[src/rtl/truth_sweep_if.sv]
// Sweep handshake bundle between the truth-table sweeper and the logic under test.
// Optional pass/fail signals exist only when SWEEP_CHECK_EN is defined.
interface truth_sweep_if;
    logic        start;
    logic        w;
    logic        x;
    logic        y;
    logic        z;
    logic        F1;
    logic        F2;
    logic [3:0]  index;
    logic        busy;
    logic        done;
    logic [15:0] f1_table;
    logic [15:0] f2_table;
`ifdef SWEEP_CHECK_EN
    logic        pass;
    logic        fail;

    modport master (
        input  start, F1, F2,
        output w, x, y, z, index, busy, done,
        output f1_table, f2_table, pass, fail
    );
    modport slave (
        output start, F1, F2,
        input  w, x, y, z, index, busy, done,
        input  f1_table, f2_table, pass, fail
    );
`else
    modport master (
        input  start, F1, F2,
        output w, x, y, z, index, busy, done,
        output f1_table, f2_table
    );
    modport slave (
        output start, F1, F2,
        input  w, x, y, z, index, busy, done,
        input  f1_table, f2_table
    );
`endif
endinterface

[src/rtl/truth_sweep.sv]
// Steps {w,x,y,z} through 0..15, holding each for HOLD cycles, and records F1/F2.
// SWEEP_CHECK_EN adds pass/fail comparison against EXP_F1/EXP_F2.
module truth_sweep #(
    parameter int unsigned HOLD = 10
`ifdef SWEEP_CHECK_EN
    ,
    parameter logic [15:0] EXP_F1 = 16'h0000,
    parameter logic [15:0] EXP_F2 = 16'h0000
`endif
) (
    input logic         clk,
    input logic         rst,
    truth_sweep_if.master bus
);

    typedef enum logic [1:0] {IDLE, HOLD_ST, CAPTURE, DONE} state_t;

    // CAPTURE is the final hold cycle, so HOLD_ST lasts HOLD-1 cycles
    localparam logic [7:0] LAST = 8'(HOLD - 2);

    state_t      state, state_n;
    logic [7:0]  cnt, cnt_n;
    logic [3:0]  idx, idx_n;
    logic [15:0] f1, f1_n;
    logic [15:0] f2, f2_n;
`ifdef SWEEP_CHECK_EN
    logic        pass, pass_n;
    logic        fail, fail_n;
    logic        match;
`endif

    always_ff @(posedge clk or posedge rst) begin
        if (rst) begin
            state <= IDLE;
            cnt   <= '0;
            idx   <= '0;
            f1    <= '0;
            f2    <= '0;
`ifdef SWEEP_CHECK_EN
            pass  <= 1'b0;
            fail  <= 1'b0;
`endif
        end else begin
            state <= state_n;
            cnt   <= cnt_n;
            idx   <= idx_n;
            f1    <= f1_n;
            f2    <= f2_n;
`ifdef SWEEP_CHECK_EN
            pass  <= pass_n;
            fail  <= fail_n;
`endif
        end
    end

    always_comb begin
        state_n = state;
        cnt_n   = cnt;
        idx_n   = idx;
        f1_n    = f1;
        f2_n    = f2;
`ifdef SWEEP_CHECK_EN
        pass_n  = pass;
        fail_n  = fail;
        match   = 1'b0;
`endif
        unique case (state)
            IDLE, DONE: begin
                if (bus.start) begin
                    state_n = HOLD_ST;
                    cnt_n   = '0;
                    idx_n   = '0;
                    f1_n    = '0;
                    f2_n    = '0;
`ifdef SWEEP_CHECK_EN
                    pass_n  = 1'b0;
                    fail_n  = 1'b0;
`endif
                end
            end
            HOLD_ST: begin
                cnt_n = cnt + 8'd1;
                if (cnt == LAST) state_n = CAPTURE;
            end
            CAPTURE: begin
                f1_n[idx] = bus.F1;
                f2_n[idx] = bus.F2;
                cnt_n     = '0;
                if (idx == 4'hF) begin
                    state_n = DONE;
`ifdef SWEEP_CHECK_EN
                    match  = (f1_n == EXP_F1) && (f2_n == EXP_F2);
                    pass_n = match;
                    fail_n = !match;
`endif
                end else begin
                    idx_n   = idx + 4'd1;
                    state_n = HOLD_ST;
                end
            end
            default: state_n = IDLE;
        endcase
    end

    assign {bus.w, bus.x, bus.y, bus.z} = idx;
    assign bus.index    = idx;
    assign bus.busy     = (state == HOLD_ST) || (state == CAPTURE);
    assign bus.done     = (state == DONE);
    assign bus.f1_table = f1;
    assign bus.f2_table = f2;
`ifdef SWEEP_CHECK_EN
    assign bus.pass     = pass;
    assign bus.fail     = fail;
`else
`endif

endmodule

[src/flat_wrapper.sv]
// flat-port wrapper written by rule: the top's interface ports become plain ports
module truth_sweep_flat 
#(
    parameter int unsigned HOLD = 10

)
  (clk, rst, bus_start, bus_F1, bus_F2, bus_w, bus_x, bus_y, bus_z, bus_index, bus_busy, bus_done, bus_f1_table, bus_f2_table);
  truth_sweep_if bus_i ();
  input logic clk;
  input logic rst;
  input wire logic [$bits(bus_i.start)-1:0] bus_start;
  input wire logic [$bits(bus_i.F1)-1:0] bus_F1;
  input wire logic [$bits(bus_i.F2)-1:0] bus_F2;
  output wire logic [$bits(bus_i.w)-1:0] bus_w;
  output wire logic [$bits(bus_i.x)-1:0] bus_x;
  output wire logic [$bits(bus_i.y)-1:0] bus_y;
  output wire logic [$bits(bus_i.z)-1:0] bus_z;
  output wire logic [$bits(bus_i.index)-1:0] bus_index;
  output wire logic [$bits(bus_i.busy)-1:0] bus_busy;
  output wire logic [$bits(bus_i.done)-1:0] bus_done;
  output wire logic [$bits(bus_i.f1_table)-1:0] bus_f1_table;
  output wire logic [$bits(bus_i.f2_table)-1:0] bus_f2_table;
  assign bus_i.start = bus_start;
  assign bus_i.F1 = bus_F1;
  assign bus_i.F2 = bus_F2;
  assign bus_w = bus_i.w;
  assign bus_x = bus_i.x;
  assign bus_y = bus_i.y;
  assign bus_z = bus_i.z;
  assign bus_index = bus_i.index;
  assign bus_busy = bus_i.busy;
  assign bus_done = bus_i.done;
  assign bus_f1_table = bus_i.f1_table;
  assign bus_f2_table = bus_i.f2_table;
  truth_sweep #(.HOLD(HOLD)) u_core (.clk(clk), .rst(rst), .bus(bus_i));
endmodule
[config.mk]
export PLATFORM = ihp-sg13g2
export DESIGN_NAME = truth_sweep_flat
export DESIGN_NICKNAME = d
export VERILOG_FILES = /design/src/rtl/truth_sweep_if.sv /design/src/rtl/truth_sweep.sv /design/src/flat_wrapper.sv
export SDC_FILE = /design/constraint.sdc
export NUM_CORES = 1
export LEC_CHECK = 0
export BUFFER_PORTS_ARGS = -buffer_cell sg13g2_buf_4
export CORE_MARGIN = 22
export CORE_UTILIZATION = 40
export CTS_BUF_LIST = sg13g2_buf_8
export CTS_CLUSTER_DIAMETER = 120
export CTS_CLUSTER_SIZE = 5
export DETAILED_ROUTE_END_ITERATION = 7
export GPL_ROUTABILITY_DRIVEN = 0
export PLACE_DENSITY = 0.69
export SETUP_SLACK_MARGIN = 0.15
export SLEW_MARGIN = 5
export SYNTH_ARGS = -nofsm -noshare
export SYNTH_HDL_FRONTEND = slang
export SYNTH_SLANG_ARGS = --single-unit
export TNS_END_PERCENT = 30
[constraint.sdc]
create_clock -name clk -period 2.8 [get_ports clk]
set_input_delay 0.56 -clock clk [delete_from_list [all_inputs] [get_ports clk]]
set_output_delay 0.56 -clock clk [all_outputs]
set_load 0.05 [all_outputs]
[ihp-sg13g2_excerpts/config.mk]
# Excerpt of ihp-sg13g2/config.mk
# A value set with ?= is a default, which the design's own settings replace.
export DONT_USE_CELLS += \
sg13g2_lgcp_1 \
sg13g2_sighold \
sg13g2_slgcp_1 \
sg13g2_dfrbp_2
export IO_PLACER_V ?= Metal2
export IO_PLACER_H ?= Metal3
export CORE_MARGIN ?= 17.5
export PLACE_DENSITY ?= 0.65
export MIN_ROUTING_LAYER    ?= Metal2
export MAX_ROUTING_LAYER    ?= Metal5
[ihp-sg13g2_excerpts/tech.lef]
# Excerpt of ihp-sg13g2/lef/sg13g2_tech.lef
LAYER Metal2
  TYPE ROUTING ;
  DIRECTION VERTICAL ;
  PITCH 0.48 ;
  WIDTH 0.20 ;
END Metal2
LAYER Metal3
  TYPE ROUTING ;
  DIRECTION HORIZONTAL ;
  PITCH 0.42 ;
  WIDTH 0.20 ;
END Metal3
LAYER Metal4
  TYPE ROUTING ;
  DIRECTION VERTICAL ;
  PITCH 0.48 ;
  WIDTH 0.20 ;
END Metal4
LAYER Metal5
  TYPE ROUTING ;
  DIRECTION HORIZONTAL ;
  PITCH 0.42 ;
  WIDTH 0.20 ;
END Metal5
# Excerpt of ihp-sg13g2/lef/sg13g2_stdcell.lef
SITE CoreSite
  CLASS CORE ;
  SIZE 0.48 BY 3.78 ;
END CoreSite
[ihp-sg13g2_excerpts/setRC.tcl]
# Excerpt of ihp-sg13g2/setRC.tcl
# kohm/um and pF/um, for estimates until the routed wires are extracted.
set_layer_rc -layer Metal2 -resistance 2.53519E-03 -capacitance 1.69121E-04
set_layer_rc -layer Metal3 -resistance 1.54329E-03 -capacitance 1.82832E-04
set_layer_rc -layer Metal4 -resistance 6.31424E-04 -capacitance 1.66454E-04
set_layer_rc -layer Metal5 -resistance 6.84051E-04 -capacitance 8.57431E-05
set_wire_rc -signal -resistance 2.07259E-03 -capacitance 1.73072E-04
set_wire_rc -clock -resistance 2.48603E-03 -capacitance 1.44812E-04
[ihp-sg13g2_excerpts/cells.lib]
/* An excerpt, not the whole library; the values are those that the flow read. It holds, for a
   selection of cell families, the type with the most instances after synthesis (run 1). Some cells
   of the worst setup path after synthesis (run 1) are included. Delay tables are given for some
   arcs of that path. The other tables are samples, cut to their first index points. Other cells,
   attributes and tables are omitted. */
/* ihp-sg13g2/lib/sg13g2_stdcell_typ_1p20V_25C.lib */
library (sg13g2_stdcell_typ_1p20V_25C) {
  delay_model : table_lookup;
  capacitive_load_unit (1,pf);
  leakage_power_unit : "1pW";
  time_unit : "1ns";
  voltage_unit : "1V";
  nom_temperature : 25;
  nom_voltage : 1.2;
  operating_conditions (sg13g2_stdcell_typ_1p20V_25C) {
    process : 1;
    temperature : 25;
    voltage : 1.2;
  }
  lu_table_template (TIMING_DELAY_7x7ds1) {
    variable_1 : input_net_transition;
    variable_2 : total_output_net_capacitance;
  }
  power_lut_template (passive_POWER_7x1ds1) {
    variable_1 : input_transition_time;
  }
  cell (sg13g2_a21oi_1) {
    area : 9.072;
    cell_leakage_power : 114.477;
    pin (Y) {
      direction : "output";
      function : "!((A1*A2)+B1)";
      max_capacitance : 0.3;
    }
    pin (A1) {
      direction : "input";
      capacitance : 0.00301392;
    }
    pin (A2) {
      direction : "input";
      capacitance : 0.00304949;
    }
    pin (B1) {
      direction : "input";
      capacitance : 0.00287829;
    }
  }
  cell (sg13g2_and2_1) {
    area : 9.072;
    cell_leakage_power : 137.61;
    pin (X) {
      direction : "output";
      function : "(A*B)";
      max_capacitance : 0.3;
    }
    pin (A) {
      direction : "input";
      capacitance : 0.00254256;
    }
    pin (B) {
      direction : "input";
      capacitance : 0.00253612;
    }
  }
  cell (sg13g2_buf_8) {
    area : 23.5872;
    pin (X) {
      direction : "output";
      function : "A";
      max_capacitance : 2.4;
      timing () {
        related_pin : "A";
        timing_sense : positive_unate;
        timing_type : combinational;
        cell_rise (TIMING_DELAY_7x7ds1) {
          index_1 ("0.0186, 0.0966, 0.174, 0.3294, 0.6408, 1.263, 2.5074");
          index_2 ("0.001, 0.1872, 0.312, 0.5184, 0.864, 1.44, 2.4");
          values ( \
            "0.0558704, 0.128711, 0.172578, 0.244419, 0.365035, 0.565099, 0.898737", \
            "0.0936785, 0.167695, 0.211413, 0.283443, 0.403843, 0.604508, 0.938082", \
            "0.118276, 0.194256, 0.23788, 0.309986, 0.430223, 0.630608, 0.964049", \
            "0.153844, 0.234287, 0.277558, 0.348997, 0.468887, 0.668695, 1.00243", \
            "0.202884, 0.292883, 0.335451, 0.406911, 0.526009, 0.725633, 1.05896", \
            "0.269509, 0.377137, 0.419155, 0.489546, 0.608051, 0.806617, 1.13888", \
            "0.359444, 0.487487, 0.536873, 0.606497, 0.725066, 0.923544, 1.25452" \
          );
        }
      }
    }
    pin (A) {
      direction : "input";
      capacitance : 0.00856578;
    }
  }
  cell (sg13g2_dfrbpq_1) {
    area : 48.9888;
    cell_leakage_power : 510.516;
    pin (Q) {
      direction : "output";
      function : "IQ";
      max_capacitance : 0.3;
      timing () {
        related_pin : "CLK";
        timing_sense : non_unate;
        timing_type : rising_edge;
        cell_rise (TIMING_DELAY_7x7ds1) {
          index_1 ("0.0186, 0.0966, 0.174, 0.3294, 0.6408, 1.263, 2.5074");
          index_2 ("0.001, 0.0234, 0.039, 0.0648, 0.108, 0.18, 0.3");
          values ( \
            "0.156312, 0.221556, 0.264872, 0.336742, 0.456284, 0.655461, 0.98727", \
            "0.193883, 0.259702, 0.303134, 0.374646, 0.494267, 0.693571, 1.02603", \
            "0.219552, 0.28525, 0.328671, 0.400172, 0.519756, 0.718981, 1.05283", \
            "0.258003, 0.323679, 0.367198, 0.438686, 0.558207, 0.75734, 1.0894", \
            "0.313349, 0.378983, 0.422406, 0.494019, 0.613563, 0.812697, 1.14462", \
            "0.389671, 0.455303, 0.498808, 0.570266, 0.689911, 0.889149, 1.22102", \
            "0.492522, 0.55849, 0.601935, 0.673454, 0.793027, 0.992345, 1.32417" \
          );
        }
      }
    }
    pin (CLK) {
      direction : "input";
      capacitance : 0.00276968;
      internal_power () {
        rise_power (passive_POWER_7x1ds1) {
          index_1 ("0.0186, 0.0966, 0.174");
          values ( \
            "0.0110468, 0.0106605, 0.0106869" \
          );
        }
      }
    }
    pin (D) {
      direction : "input";
      capacitance : 0.00141962;
    }
    pin (RESET_B) {
      direction : "input";
      capacitance : 0.00508666;
    }
    ff (IQ,IQN) {
      clear : "RESET_B'";
      clocked_on : "CLK";
      next_state : "D";
    }
  }
  cell (sg13g2_nand2_1) {
    area : 7.2576;
    cell_leakage_power : 81.2456;
    pin (Y) {
      direction : "output";
      function : "!(A*B)";
      max_capacitance : 0.3;
    }
    pin (A) {
      direction : "input";
      capacitance : 0.00288593;
    }
    pin (B) {
      direction : "input";
      capacitance : 0.00297812;
    }
  }
  cell (sg13g2_o21ai_1) {
    area : 9.072;
    cell_leakage_power : 126.64;
    pin (Y) {
      direction : "output";
      function : "!((A1+A2)*B1)";
      max_capacitance : 0.3;
    }
    pin (A1) {
      direction : "input";
      capacitance : 0.00337155;
    }
    pin (A2) {
      direction : "input";
      capacitance : 0.0033406;
    }
    pin (B1) {
      direction : "input";
      capacitance : 0.00320963;
    }
  }
}
The excerpt's cells in the synthesized netlist (run 1)
{"cell": "o21ai_1", "count": 49, "area_um2": 444.5}
{"cell": "dfrbpq_1", "count": 46, "area_um2": 2253.5}
{"cell": "nand2_1", "count": 26, "area_um2": 188.7}
{"cell": "a21oi_1", "count": 14, "area_um2": 127.0}
{"cell": "and2_1", "count": 14, "area_um2": 127.0}
{"cell": "buf_8", "count": 6, "area_um2": 141.5}
{"cell": "types not in the excerpt (25)", "count": 98, "area_um2": 1063.1}
{"cell": "total", "count": 253, "area_um2": 4345.4}

Cell delays on the worst setup path before layout (run 1)
No wires, ideal clock.
{"block": "synth_path_start", "path_type": "reg-to-output", "launch_clk_at_ns": 0.0000}
{"cell": "dfrbpq_1", "pins": "CLK -> Q", "edges": "rise -> rise", "in_slew_ns": 0.0000, "fanout": 1, "load_cap_pF": 0.0087, "arc_delay_ns": 0.1698, "t_out_ns": 0.1698}
{"cell": "buf_8", "pins": "A -> X", "edges": "rise -> rise", "in_slew_ns": 0.0467, "fanout": 8, "load_cap_pF": 0.0314, "arc_delay_ns": 0.0815, "t_out_ns": 0.2512}
{"cell": "nand2b_2", "pins": "A_N -> Y", "edges": "rise -> rise", "in_slew_ns": 0.0302, "fanout": 4, "load_cap_pF": 0.0109, "arc_delay_ns": 0.0886, "t_out_ns": 0.3398}
{"cell": "buf_1", "pins": "A -> X", "edges": "rise -> rise", "in_slew_ns": 0.0403, "fanout": 10, "load_cap_pF": 0.0300, "arc_delay_ns": 0.1433, "t_out_ns": 0.4832}
{"cell": "nand2_1", "pins": "A -> Y", "edges": "rise -> fall", "in_slew_ns": 0.1305, "fanout": 1, "load_cap_pF": 0.0500, "arc_delay_ns": 0.2930, "t_out_ns": 0.7762}
{"block": "synth_path_end", "arrival_time_ns": 0.7762, "required_ns": 2.2400, "path_slack_ns": 1.4638}

==> results.txt, run 1 <==
Clock latency on the worst-skew pair, taken at its later pin, is 0.18 ns. The worst slew slack as a fraction of its limit is 0.854. The depth of the worst hold-timing path came out at 2. For this design the ratio of total power to cell area is 414 mW/mm^2. During I/O placement, the number of pins put on the boundary was 47. The post-CTS repair timing setup buffer count came out at 0. The worst hold margin is 0.296 ns, and the number of pins with negative max-slew slack in the final report is 0.

The logs give 0 for the number of antenna violations at the first check in global routing and 258 for the post-synthesis net count. The kind of cell with the highest combined delay on the critical path was buffers and inverters. The die footprint is 0.0220 sq mm, and the total of hold buffers inserted after clock tree synthesis is 0. Among all stages on the critical path, the largest delay is contributed by sg13g2_dfrbpq_1. The via count of the first global-routing pass is 2003. In this run the critical register-to-register path is launched from u_core.state[1]. The number of cell rows was 27. The flip-flop cell with the highest count after synthesis is sg13g2_dfrbpq_1. The synthesized area divided by synthesized cell count came out at 17.2 sq um. The type of the most critical hold path is register to register. For this design, the sink count on the clock tree is 46. The via total after detailed routing is 1968. Walking the worst path, the cells encountered are buf_1, nand2b_2, nand2_1, buf_4.

The startpoint of the worst hold path was u_core.bus.f2_table[2]. In this run, synthesis produced a sequential element count of 46. The share of cells above drive strength 1 was 0.197; the post-layout net count was 320.

Max-cap violations in this run came to 0. The clock slew at the register clock pins of the worst setup and hold paths was 0.03 ns. Summed over all instances, the cell type with the most area after synthesis is sg13g2_dfrbpq_1. The area growth from synthesis to layout is 18.7%.

Synthesis produced a netlist whose cell count is 253. Measured along the x axis, the die boundary spans 148 microns. Measured slew at the worst slew-check pin: 0.367 ns. The worst path needs 1.53 ns of the cycle, external delays included. For flop-to-flop paths, the worst setup slack is 1.42 ns.

The mean number of vias per cell is 6.25, and the number of buffer and inverter stages on the critical path is 2. The number of antenna-violating nets in the routed design was 0; the data required time at the worst endpoint was 2.24 ns. Setup repair after global routing left no endpoint under its margin. The kind of end point of the critical path was an output port. For the data arrival at the endpoint of the critical path, the log shows 0.97 ns. The filler cell count is 624, and the total number of tap cells is 0. The remaining routing DRC violations is 0.

The start-to-end type of the worst setup path was register to output port. The number of failing hold endpoints at the final stage is 0. The worst setup path is launched from a register. The logs give 0 for the max-fanout violation count and 0.00337 V for the worst ir drop on vdd.

The effective utilization at floorplan is 0.411. Dividing the detail-routed wire length by the instance count gives 26.3 microns. By area the synthesized netlist is led by sg13g2_dfrbpq_1, sg13g2_o21ai_1, sg13g2_mux2_1.

In this run the number of H-tree levels came out at 3. The most used standard cell by instance count after synthesis was sg13g2_o21ai_1. Setup violations remaining at the end of the flow were counted as 0.

The endpoint identified for the worst register-to-register timing path is u_core.bus.f1_table[10]. Die height: 148 microns. The number of iterations in the first detailed-routing pass is 4, and the setup slack after placement is 1.12 ns. The routed wire length came out at 8.27 mm.

The run finished with clean final reports. On the final layout, the worst clock skew is 0.00414 ns. The part of the cycle the worst path needs was 0.548.

The tools report the netlist area before placement as 0.00435 sq mm. The summed negative setup slack over all endpoints is 0 ns. TritonCTS built the clock tree.

The detailed router finished its first iteration with 123 violations. Gates resized during post-CTS repair numbered 0. Share of the yosys chip area belonging to registers: 0.519.

Based on the critical path, the design can be clocked at up to 0.652 GHz. The total congestion overflow after global routing is 0, and the TritonCTS buffer count is 9. The number of buffer cells added on primary ports came out at 46.

The count of warnings emitted by yosys is 1, and the leakage component of the power is 369 nW. The number of antenna diodes in the final layout is 0. The number of distinct library cells after synthesis was 31; the pin count of the biggest net entering global routing was 9. Summed over all nets, the half-perimeter wirelength after detailed placement is 6.50 mm. The tools report the area of the core as 0.0106 sq mm. The total global-route track usage was 0.0525; the first-pass GRT wire length was 12.7 mm. For this run, the slowest stage of the critical path takes 0.25 ns. In the synthesized netlist, the cells that appear most often are sg13g2_o21ai_1, sg13g2_dfrbpq_1, sg13g2_nand2_1. The completed layout was analyzed and its total power is 0.00214 W. Along the worst path, the maximum fanout reaches 8. Setup slack on the critical path of the routed design comes to 1.27 ns. The top cell type's share of synthesized area is 0.519, and the buffer levels on the longest clock path is 2.

The path with the worst hold slack has its endpoint at u_core.bus.f2_table[2]. The library cell used as clock root buffer was sg13g2_buf_8. The worst reg-to-reg path cell count is 6.
report_power, final:
| group | total [W] | internal (W) | switching, W |
|---|---|---|---|
| combinational | 0.000639 | 0.000236 | 0.000403 |
| sequential | 0.00110 | 0.00104 | 0.0000600 |
| clock | 0.000399 | 0.000238 | 0.000161 |
| total | 0.00214 | 0.00151 | 0.000624 |
placed cells by master, fill, tap and decap left out, drive strengths merged:
cell	instances
buf	76
o21ai	49
dfrbpq	46
nand2	27
a21oi	15
and2	14
nor2	12
mux2	12
nor2b	12
inv	9
nand3	9
a21o	7
nor3	5
nand4	4
nand2b	4
or2	3
a22oi	3
nor4	2
nand3b	1
and4	1
xor2	1
or3	1
a221oi	1
and3	1
area by class of cell:
class	instances	area, sq um	area share
repair buffers	67	820	0.159
inverters	7	38.1	0.00739
clock buffers	9	212	0.0412
multi-input cells	184	1820	0.353
flip-flops and latches	46	2250	0.437
clock inverters	2	10.9	0.00211
per-stage QoR:
| stage | cells | cell area (sq um) | utilization |
|---|---|---|---|
| 2_1_floorplan | 253 | 4350 | - |
| 3_3_place_gp | 304 | 4930 | 0.466 |
| 3_5_place_dp | 304 | 4930 | 0.466 |
| 4_1_cts | 315 | 5160 | 0.487 |
| 5_1_grt | 315 | 5160 | 0.487 |
| 6_report | 315 | 5160 | 0.487 |
logic make-up (layout without fill, tap and decap cells):
group,count (synthesis),in the layout,synth area share
compound gates,75,75,0.166
xor+xnor,1,1,0.00334
buf+inv,23,85,0.0622
flops,46,46,0.519
mux,12,12,0.0501
simple gates,96,96,0.200
tightest hold or removal path: cells and delay by family, from the launching register on:
| kind | cells | cell delay [ns] |
|---|---|---|
| compound gates | 2 | 0.08 |
| flops | 1 | 0.18 |
registers in the layout, summed over array words and instances, names as in the netlist:
register,flops
u_core.state,2
u_core.bus.f1_table,16
u_core.cnt,8
u_core.bus.f2_table,16
u_core.bus.index,4
how the worst max path moves through the flow:
stage	from	to	slack, ns	cells past startpoint
floorplan	rst	u_core.bus.f1_table[0]	1.23	1
global placement	bus_start	u_core.bus.f2_table[9]	1.17	7
detailed placement	bus_start	u_core.bus.f1_table[1]	1.12	7
CTS	u_core.state[1]	bus_busy	1.25	4
global route	u_core.state[1]	bus_busy	1.18	4
finish	u_core.state[1]	bus_busy	1.27	4
layer usage:
metal	up-vias	track usage	routed length, microns
Metal1	1044	-	-
Metal2	896	0.124	4180
Metal3	28	0.0898	3950
Metal4	0	0	135
Metal5	-	0	0
Power figures use the tool's default switching activity.
==> run 2, diff against run 1 <==
--- a/config.mk
+++ b/config.mk
@@ -13,7 +13,7 @@
 export CTS_CLUSTER_SIZE = 5
 export DETAILED_ROUTE_END_ITERATION = 7
 export GPL_ROUTABILITY_DRIVEN = 0
-export PLACE_DENSITY = 0.69
+export PLACE_DENSITY = 0.72
 export SETUP_SLACK_MARGIN = 0.15
 export SLEW_MARGIN = 5
 export SYNTH_ARGS = -nofsm -noshare
==> constraint.sdc (replaced) <==
create_clock -name clk -period 1.4 [get_ports clk]
set_input_delay 0.28 -clock clk [delete_from_list [all_inputs] [get_ports clk]]
set_output_delay 0.28 -clock clk [all_outputs]
set_load 0.05 [all_outputs]
==> results.txt, run 2 (synthesis results as in run 1) <==
The clock skew after layout was 0.00276 ns (was 0.00414 ns). The start-to-end type of the worst setup path was register to output port (unchanged). The tools report the number of antenna-violating nets in the routed design as 0 (unchanged).

Per-cell routed wire length: 26.3 microns (about the same). Final setup violation count: 0 (unchanged). The logs give 3 (unchanged) for the number of levels the H-tree was split into and 0 (unchanged) for the number of antenna violations at the first check in global routing. The data arrival at the endpoint of the critical path is 0.91 ns (was 0.97 ns), and the insertion delay to the later sink of the worst-skew pair is 0.17 ns (was 0.18 ns). Routed wire length on Metal4: 128 microns (was 135 microns). The logs give 0.00797 V (was 0.00337 V) for the worst ir drop on vdd and 0 (unchanged) for the total number of tap cells. For the leakage component of the power, the log shows 366 nW (was 369 nW). For the pin count of the biggest net entering global routing, the log shows 9 (unchanged).

The power density over cell area works out to 824 mW/mm^2 (was 414 mW/mm^2). The growth of design area from synthesis to finish was 20.5% (was 18.7%); the routed wire length was 8.53 mm (was 8.27 mm). The run gives 2070 (was 2003) as the via count of the first global-routing pass.

The run gives 0.411 (unchanged) as the effective utilization at floorplan. Type of the most critical hold path: register to register (unchanged). The summed negative setup slack over all endpoints was 0 ns (unchanged).

The area of the core was 0.0106 sq mm (unchanged); the placement-stage cell area was 0.00499 sq mm (was 0.00493 sq mm). Setup repair after global routing could not meet its margin everywhere. The number of pins with negative max-slew slack in the final report is 0 (unchanged). The worst reg-to-reg path cell count was 5 (was 6). The max-fanout violation count was 0 (unchanged). The tools report the kind of end point of the critical path as an output port (unchanged). The worst path setup slack after routing is 0.208 ns (was 1.27 ns). The worst setup path startpoint was u_core.state[1] (unchanged). The I/O pin count was 47 (unchanged). The run gives 0.230 ns (was 1.12 ns) as the setup slack after placement. Startpoint of the worst register-to-register path: u_core.bus.index[2] (was u_core.state[1]).

For the via total after detailed routing, the log shows 2006 (was 1968). The number of clock sinks seen by CTS was 46 (unchanged). For the worst slew slack as a fraction of its limit, the log shows 0.901 (was 0.854). The critical-path maximum fanout was 7 (was 8); the first-pass GRT wire length was 13.5 mm (was 12.7 mm). Timing would allow up to 0.839 GHz. Commonest cells after routing, fill and taps aside: sg13g2_o21ai_1, sg13g2_buf_4, sg13g2_dfrbpq_1 (unchanged). The die width was 148 microns (unchanged); the number of iterations in the first detailed-routing pass was 4 (unchanged). The max-cap check violation count was 0 (unchanged); the part of the cycle the worst path needs was 0.852. The highest layer used for signal routing is Metal4 (unchanged). The tools report the total of hold buffers inserted after clock tree synthesis as 0 (unchanged). The flow ran to the end, and the final reports show no timing, DRC or antenna violations. The tools report the buffer levels on the longest clock path as 2 (unchanged). The post-layout net count is 329 (was 320), and the die height is 148 microns (unchanged). The capture point of the worst reg-to-reg path was u_core.bus.f1_table[4] (was u_core.bus.f1_table[10]).

The post-route Metal2 wirelength was 4.60 mm (was 4.18 mm). Number of failing hold endpoints at the final stage: 0 (unchanged). The tools report the routed length on Metal3 as 3.80 mm (was 3.95 mm).

The share of cells above drive strength 1 is 0.216 (was 0.197), and the register-to-register path setup slack is 0.28 ns (was 1.42 ns). The total global-route track usage is 0.0549 (was 0.0525), and the number of violations reported at the end of detailed-routing iteration 0 is 152 (was 123). The tools report the endpoint of the most critical setup path as bus_done (was bus_busy). TritonCTS built the clock tree. Library cell used as clock root buffer: sg13g2_buf_8 (unchanged).

The measured slew at the worst slew-check pin was 0.248 ns (was 0.367 ns); the number of buffer cells added on primary ports was 46 (unchanged). Number of antenna cells inserted: 0 (unchanged). The final instance area is 0.00524 sq mm (was 0.00516 sq mm), and the die footprint is 0.0220 sq mm (unchanged). For the number of cell rows, the log shows 27 (unchanged). The most common library cell in the layout ignoring fill and taps was sg13g2_o21ai_1 (unchanged). The clock slew at the register clock pins of the worst setup and hold paths was 0.03 ns (about the same). The data required time at the worst endpoint is 1.12 ns (was 2.24 ns), and the mean number of vias per cell is 6.19 (was 6.25). Critical path startpoint category: a register (unchanged). The remaining routing DRC violations was 0 (unchanged); the HPWL after detailed placement was 6.63 mm (was 6.50 mm). The tools report the total congestion overflow after global routing as 0 (unchanged). The run gives 9 (unchanged) as the TritonCTS buffer count. For the finished layout, the period the worst path requires is 1.19 ns.
## run 2: cell types whose count changed in the layout (fill, tap and decap cells not counted), sizes merged
cell / before / now
buf: 76 / 85
## run 2: critical path, stage by stage, from the launching register on
cell and delay [ns]:
sg13g2_dfrbpq_1 0.24, sg13g2_buf_2 0.15, sg13g2_buf_2 0.13, sg13g2_and2_1 0.10, sg13g2_buf_4 0.12
## run 2: worst min-delay path by stage
| stage | endpoint | from | slack [ns] | cells past startpoint |
|---|---|---|---|---|
| 2_1_floorplan | u_core.cnt[3] | u_core.cnt[3] | 0.31 | 1 |
| 3_3_place_gp | u_core.bus.f2_table[7] | u_core.bus.f2_table[7] | 0.29 | 2 |
| 3_5_place_dp | u_core.bus.f1_table[2] | u_core.bus.f1_table[2] | 0.29 | 2 |
| 4_1_cts | u_core.bus.f2_table[7] | bus_F2 | 0.29 | 3 |
| 5_1_grt | u_core.bus.f2_table[7] | bus_F2 | 0.31 | 3 |
| 6_report | u_core.bus.f1_table[2] | u_core.bus.f1_table[2] | 0.29 | 2 |
## run 2: layer usage
layer,global-route usage,vias up
Metal1,-,1053
Metal2,0.142,928
Metal3,0.0851,25
Metal4,0,0
Metal5,0,-
## run 2: where the power goes
| part | total, W | internal, W | switching (W) |
|---|---|---|---|
| combinational | 0.00130 | 0.000491 | 0.000809 |
| sequential | 0.00221 | 0.00208 | 0.000136 |
| clock | 0.000800 | 0.000476 | 0.000324 |
| total | 0.00431 | 0.00304 | 0.00127 |
## run 2: layout make-up
cell class | instances | area, sq um
inverters | 7 | 39.9
clock inverters | 2 | 10.9
repair buffers | 76 | 898
multi-input cells | 184 | 1820
fillers | 624 | 5350
clock buffers | 9 | 212
flip-flops and latches | 46 | 2250
## run 2: what timing repair did
| action | in CTS | in global routing |
|---|---|---|
| endpoints found under the setup margin | 1 | 3 |
| hold endpoints to repair | 0 | 0 |
| pin swaps | 0 | 1 |
| setup buffers | 0 | 2 |
| gates resized for setup | 2 | 0 |
## run 2: stage by stage
step	util	hold WS, ns	power (W)	cells
after floorplan	-	0.309	0.00322	253
after global placement	0.472	0.289	0.00350	311
after detailed placement	0.472	0.288	0.00353	311
after CTS	0.493	0.295	0.00434	322
after global routing	0.495	0.307	0.00451	324
final	0.495	0.291	0.00431	324
==> run 3, diff against run 2 <==
--- a/config.mk
+++ b/config.mk
@@ -14,6 +14,7 @@
 export DETAILED_ROUTE_END_ITERATION = 7
 export GPL_ROUTABILITY_DRIVEN = 0
 export PLACE_DENSITY = 0.72
+export REMOVE_ABC_BUFFERS = 1
 export SETUP_SLACK_MARGIN = 0.15
 export SLEW_MARGIN = 5
 export SYNTH_ARGS = -nofsm -noshare
==> results.txt, run 3 (synthesis results as in run 1) <==
The depth of the worst hold-timing path works out to 2 (unchanged). The final setup violation count was 0 (unchanged). The post-layout utilization of the core was 0.490 (was 0.495).

The capture point of the worst reg-to-reg path was u_core.bus.f1_table[3] (was u_core.bus.f1_table[4]). The tools report the critical path startpoint category as a register (unchanged). Startpoint of the worst hold path: u_core.bus.f2_table[11] (was u_core.bus.f1_table[2]).

Number of violations reported at the end of detailed-routing iteration 0: 118 (was 152). Clock slew at the register clock pins of the worst setup and hold paths: 0.03 ns (about the same). The run gives 0 (unchanged) as the remaining routing DRC violations. The first-pass GRT wire length is 12.9 mm (was 13.5 mm), and the via total after detailed routing is 1948 (was 2006). The number of antenna cells inserted is 0 (unchanged). The number of levels the H-tree was split into was 3 (unchanged). The critical-path maximum fanout was 8 (was 7). Number of antenna-violating nets in the routed design: 0 (unchanged). The flow ran to the end, and the final reports show no timing, DRC or antenna violations. The buffer levels on the longest clock path is 2 (unchanged), and the per-cell routed wire length is 25.8 microns (was 26.3 microns).

The growth of design area from synthesis to finish was 19.2% (was 20.5%); the summed negative setup slack over all endpoints was 0 ns (unchanged). The max-fanout violation count is 0 (unchanged), and the part of the cycle the worst path needs is 0.861 (was 0.852). The total congestion overflow after global routing came out at 0 (unchanged). Setup repair after global routing could not meet its margin everywhere. Minimum period implied by the final worst setup slack: 1.21 ns (was 1.19 ns). The final instance area came out at 0.00518 sq mm (was 0.00524 sq mm).

The post-route Metal2 wirelength was 4.42 mm (was 4.60 mm). The clock skew after layout came out at 0.00204 ns (was 0.00276 ns). Type of the most critical hold path: register to register (unchanged). The mean number of vias per cell is 6.13 (was 6.19). The total of hold buffers inserted after clock tree synthesis is 0 (unchanged), and the insertion delay to the later sink of the worst-skew pair is 0.17 ns (about the same). The register-to-register path setup slack is 0.24 ns (was 0.28 ns).

The TritonCTS buffer count is 9 (unchanged), and the via count of the first global-routing pass is 2002 (was 2070). The worst ir drop on vdd was 0.00698 V (was 0.00797 V); the delay contributed by the slowest stage of the critical path was 0.21 ns (was 0.24 ns). For the number of clock sinks seen by CTS, the log shows 46 (unchanged). The routed length on Metal3 was 3.68 mm (was 3.80 mm); the effective utilization at floorplan was 0.411 (unchanged). Most common library cell in the layout ignoring fill and taps: sg13g2_o21ai_1 (unchanged).

The share of cells above drive strength 1 was 0.201 (was 0.216). The tools report the worst slew slack as a fraction of its limit as 0.851 (was 0.901). The slowest cell on the critical path is sg13g2_dfrbpq_1 (unchanged). The kind of cell with the highest combined delay on the critical path was buffers and inverters (unchanged). The total global-route track usage is 0.0530 (was 0.0549). The routed wire length on Metal4 is 93 microns (was 128 microns), and the number of buffer and inverter stages on the critical path is 2 (was 3). Kind of end point of the critical path: an output port (unchanged). The placement-stage cell area is 0.00496 sq mm (was 0.00499 sq mm), and the number of antenna violations at the first check in global routing is 0 (unchanged). The startpoint of the worst register-to-register path is u_core.state[1] (was u_core.bus.index[2]). The run gives 8.20 mm (was 8.53 mm) as the routed wire length. For the maximum achievable frequency, the log shows 0.830 GHz (was 0.839 GHz).

The tools report the capture endpoint of the worst hold path as u_core.bus.f2_table[11] (was u_core.bus.f1_table[2]). The total number of tap cells was 0 (unchanged); the area of the core was 0.0106 sq mm (unchanged). Commonest cells after routing, fill and taps aside: sg13g2_o21ai_1, sg13g2_buf_4, sg13g2_dfrbpq_1 (unchanged).

Measured slew at the worst slew-check pin: 0.375 ns (was 0.248 ns). The HPWL after detailed placement came out at 6.51 mm (was 6.63 mm). For the number of pins with negative max-slew slack in the final report, the log shows 0 (unchanged).

CP cell instances: buf_1, nand2b_2, nand2_1, buf_4 (was buf_2, buf_2, and2_1, buf_4). The filler cell count was 627 (was 624); the die width was 148 microns (unchanged). The total number of cells along the worst setup path was 4 (unchanged). TritonCTS built the clock tree. Start-to-end type of the worst setup path: register to output port (unchanged). Number of cell rows: 27 (unchanged).

The pin count of the biggest net entering global routing was 9 (unchanged); the overall power after layout was 0.00429 W (was 0.00431 W). The number of buffer cells added on primary ports was 46 (unchanged); the number of iterations in the first detailed-routing pass was 4 (unchanged). The tools report the library cell used as clock root buffer as sg13g2_buf_8 (unchanged).

The die height came out at 148 microns (unchanged). The worst reg-to-reg path cell count was 6 (was 5); the number of failing hold endpoints at the final stage was 0 (unchanged). The tools report the post-layout net count as 323 (was 329). The data arrival at the endpoint of the critical path was 0.93 ns (was 0.91 ns). The run gives 366 nW (about the same) as the leakage component of the power.

The I/O pin count came out at 47 (unchanged). The die footprint came out at 0.0220 sq mm (unchanged). The power density over cell area is 828 mW/mm^2 (was 824 mW/mm^2), and the data required time at the worst endpoint is 1.12 ns (about the same).

The max-cap check violation count came out at 0 (unchanged).
[run 3: cell types whose count changed in the layout (fill, tap and decap cells not counted), sizes merged]
| cell | before | now |
|---|---|---|
| buf | 85 | 79 |
[run 3: worst reg2reg max path: stages (launching register included)]
cell	delay (ns)
sg13g2_dfrbpq_1	0.22
sg13g2_buf_1	0.16
sg13g2_nand2b_2	0.17
sg13g2_nand3_1	0.12
sg13g2_buf_1	0.16
sg13g2_and2_1	0.11
sg13g2_mux2_1	0.10
[run 3: worst max-delay path by stage]
stage / start / endpoint / slack (ns)
4_1_cts: u_core.state[1] / bus_busy / 0.17
6_report: u_core.state[1] / bus_busy / 0.19
2_1_floorplan: u_core.bus.index[0] / u_core.bus.index[0] / 0.10
3_5_place_dp: bus_start / u_core.bus.f2_table[10] / 0.19
3_3_place_gp: bus_start / u_core.bus.f1_table[8] / 0.23
5_1_grt: u_core.state[0] / u_core.bus.f2_table[0] / 0.12
[run 3: area by class of cell]
cell class	count	area, sq um	area share
Clock buffer	9	212	0.0410
Multi-Input combinational cell	184	1820	0.352
Sequential cell	46	2250	0.435
Inverter	7	38.1	0.00735
Clock inverter	2	10.9	0.00210
Timing Repair Buffer	70	846	0.163
[run 3: timing repair]
action                                  4_1_cts  5_1_grt
endpoints found under the setup margin        1       11
setup buffers                                 0        0
resized for setup                             1        1
[run 3: per-layer routing]
layer,share of wire,up-vias,GRT usage
Metal5,0,-,0
Metal4,0.011,0,0
Metal3,0.45,25,0.0840
Metal2,0.54,874,0.134
Metal1,-,1049,-
[run 3: power by group]
group	total, W	switching, W	internal, W
sequential	0.00223	0.000149	0.00208
combinational	0.00128	0.000792	0.000484
clock	0.000788	0.000312	0.000476
total	0.00429	0.00125	0.00304
[run 3: metrics by stage]
step	setup slack [ns]	instances	hold WS (ns)
2_1_floorplan	0.100	237	0.309
3_3_place_gp	0.230	307	0.289
3_5_place_dp	0.190	307	0.294
4_1_cts	0.165	318	0.303
5_1_grt	0.121	318	0.312
6_report	0.195	318	0.301
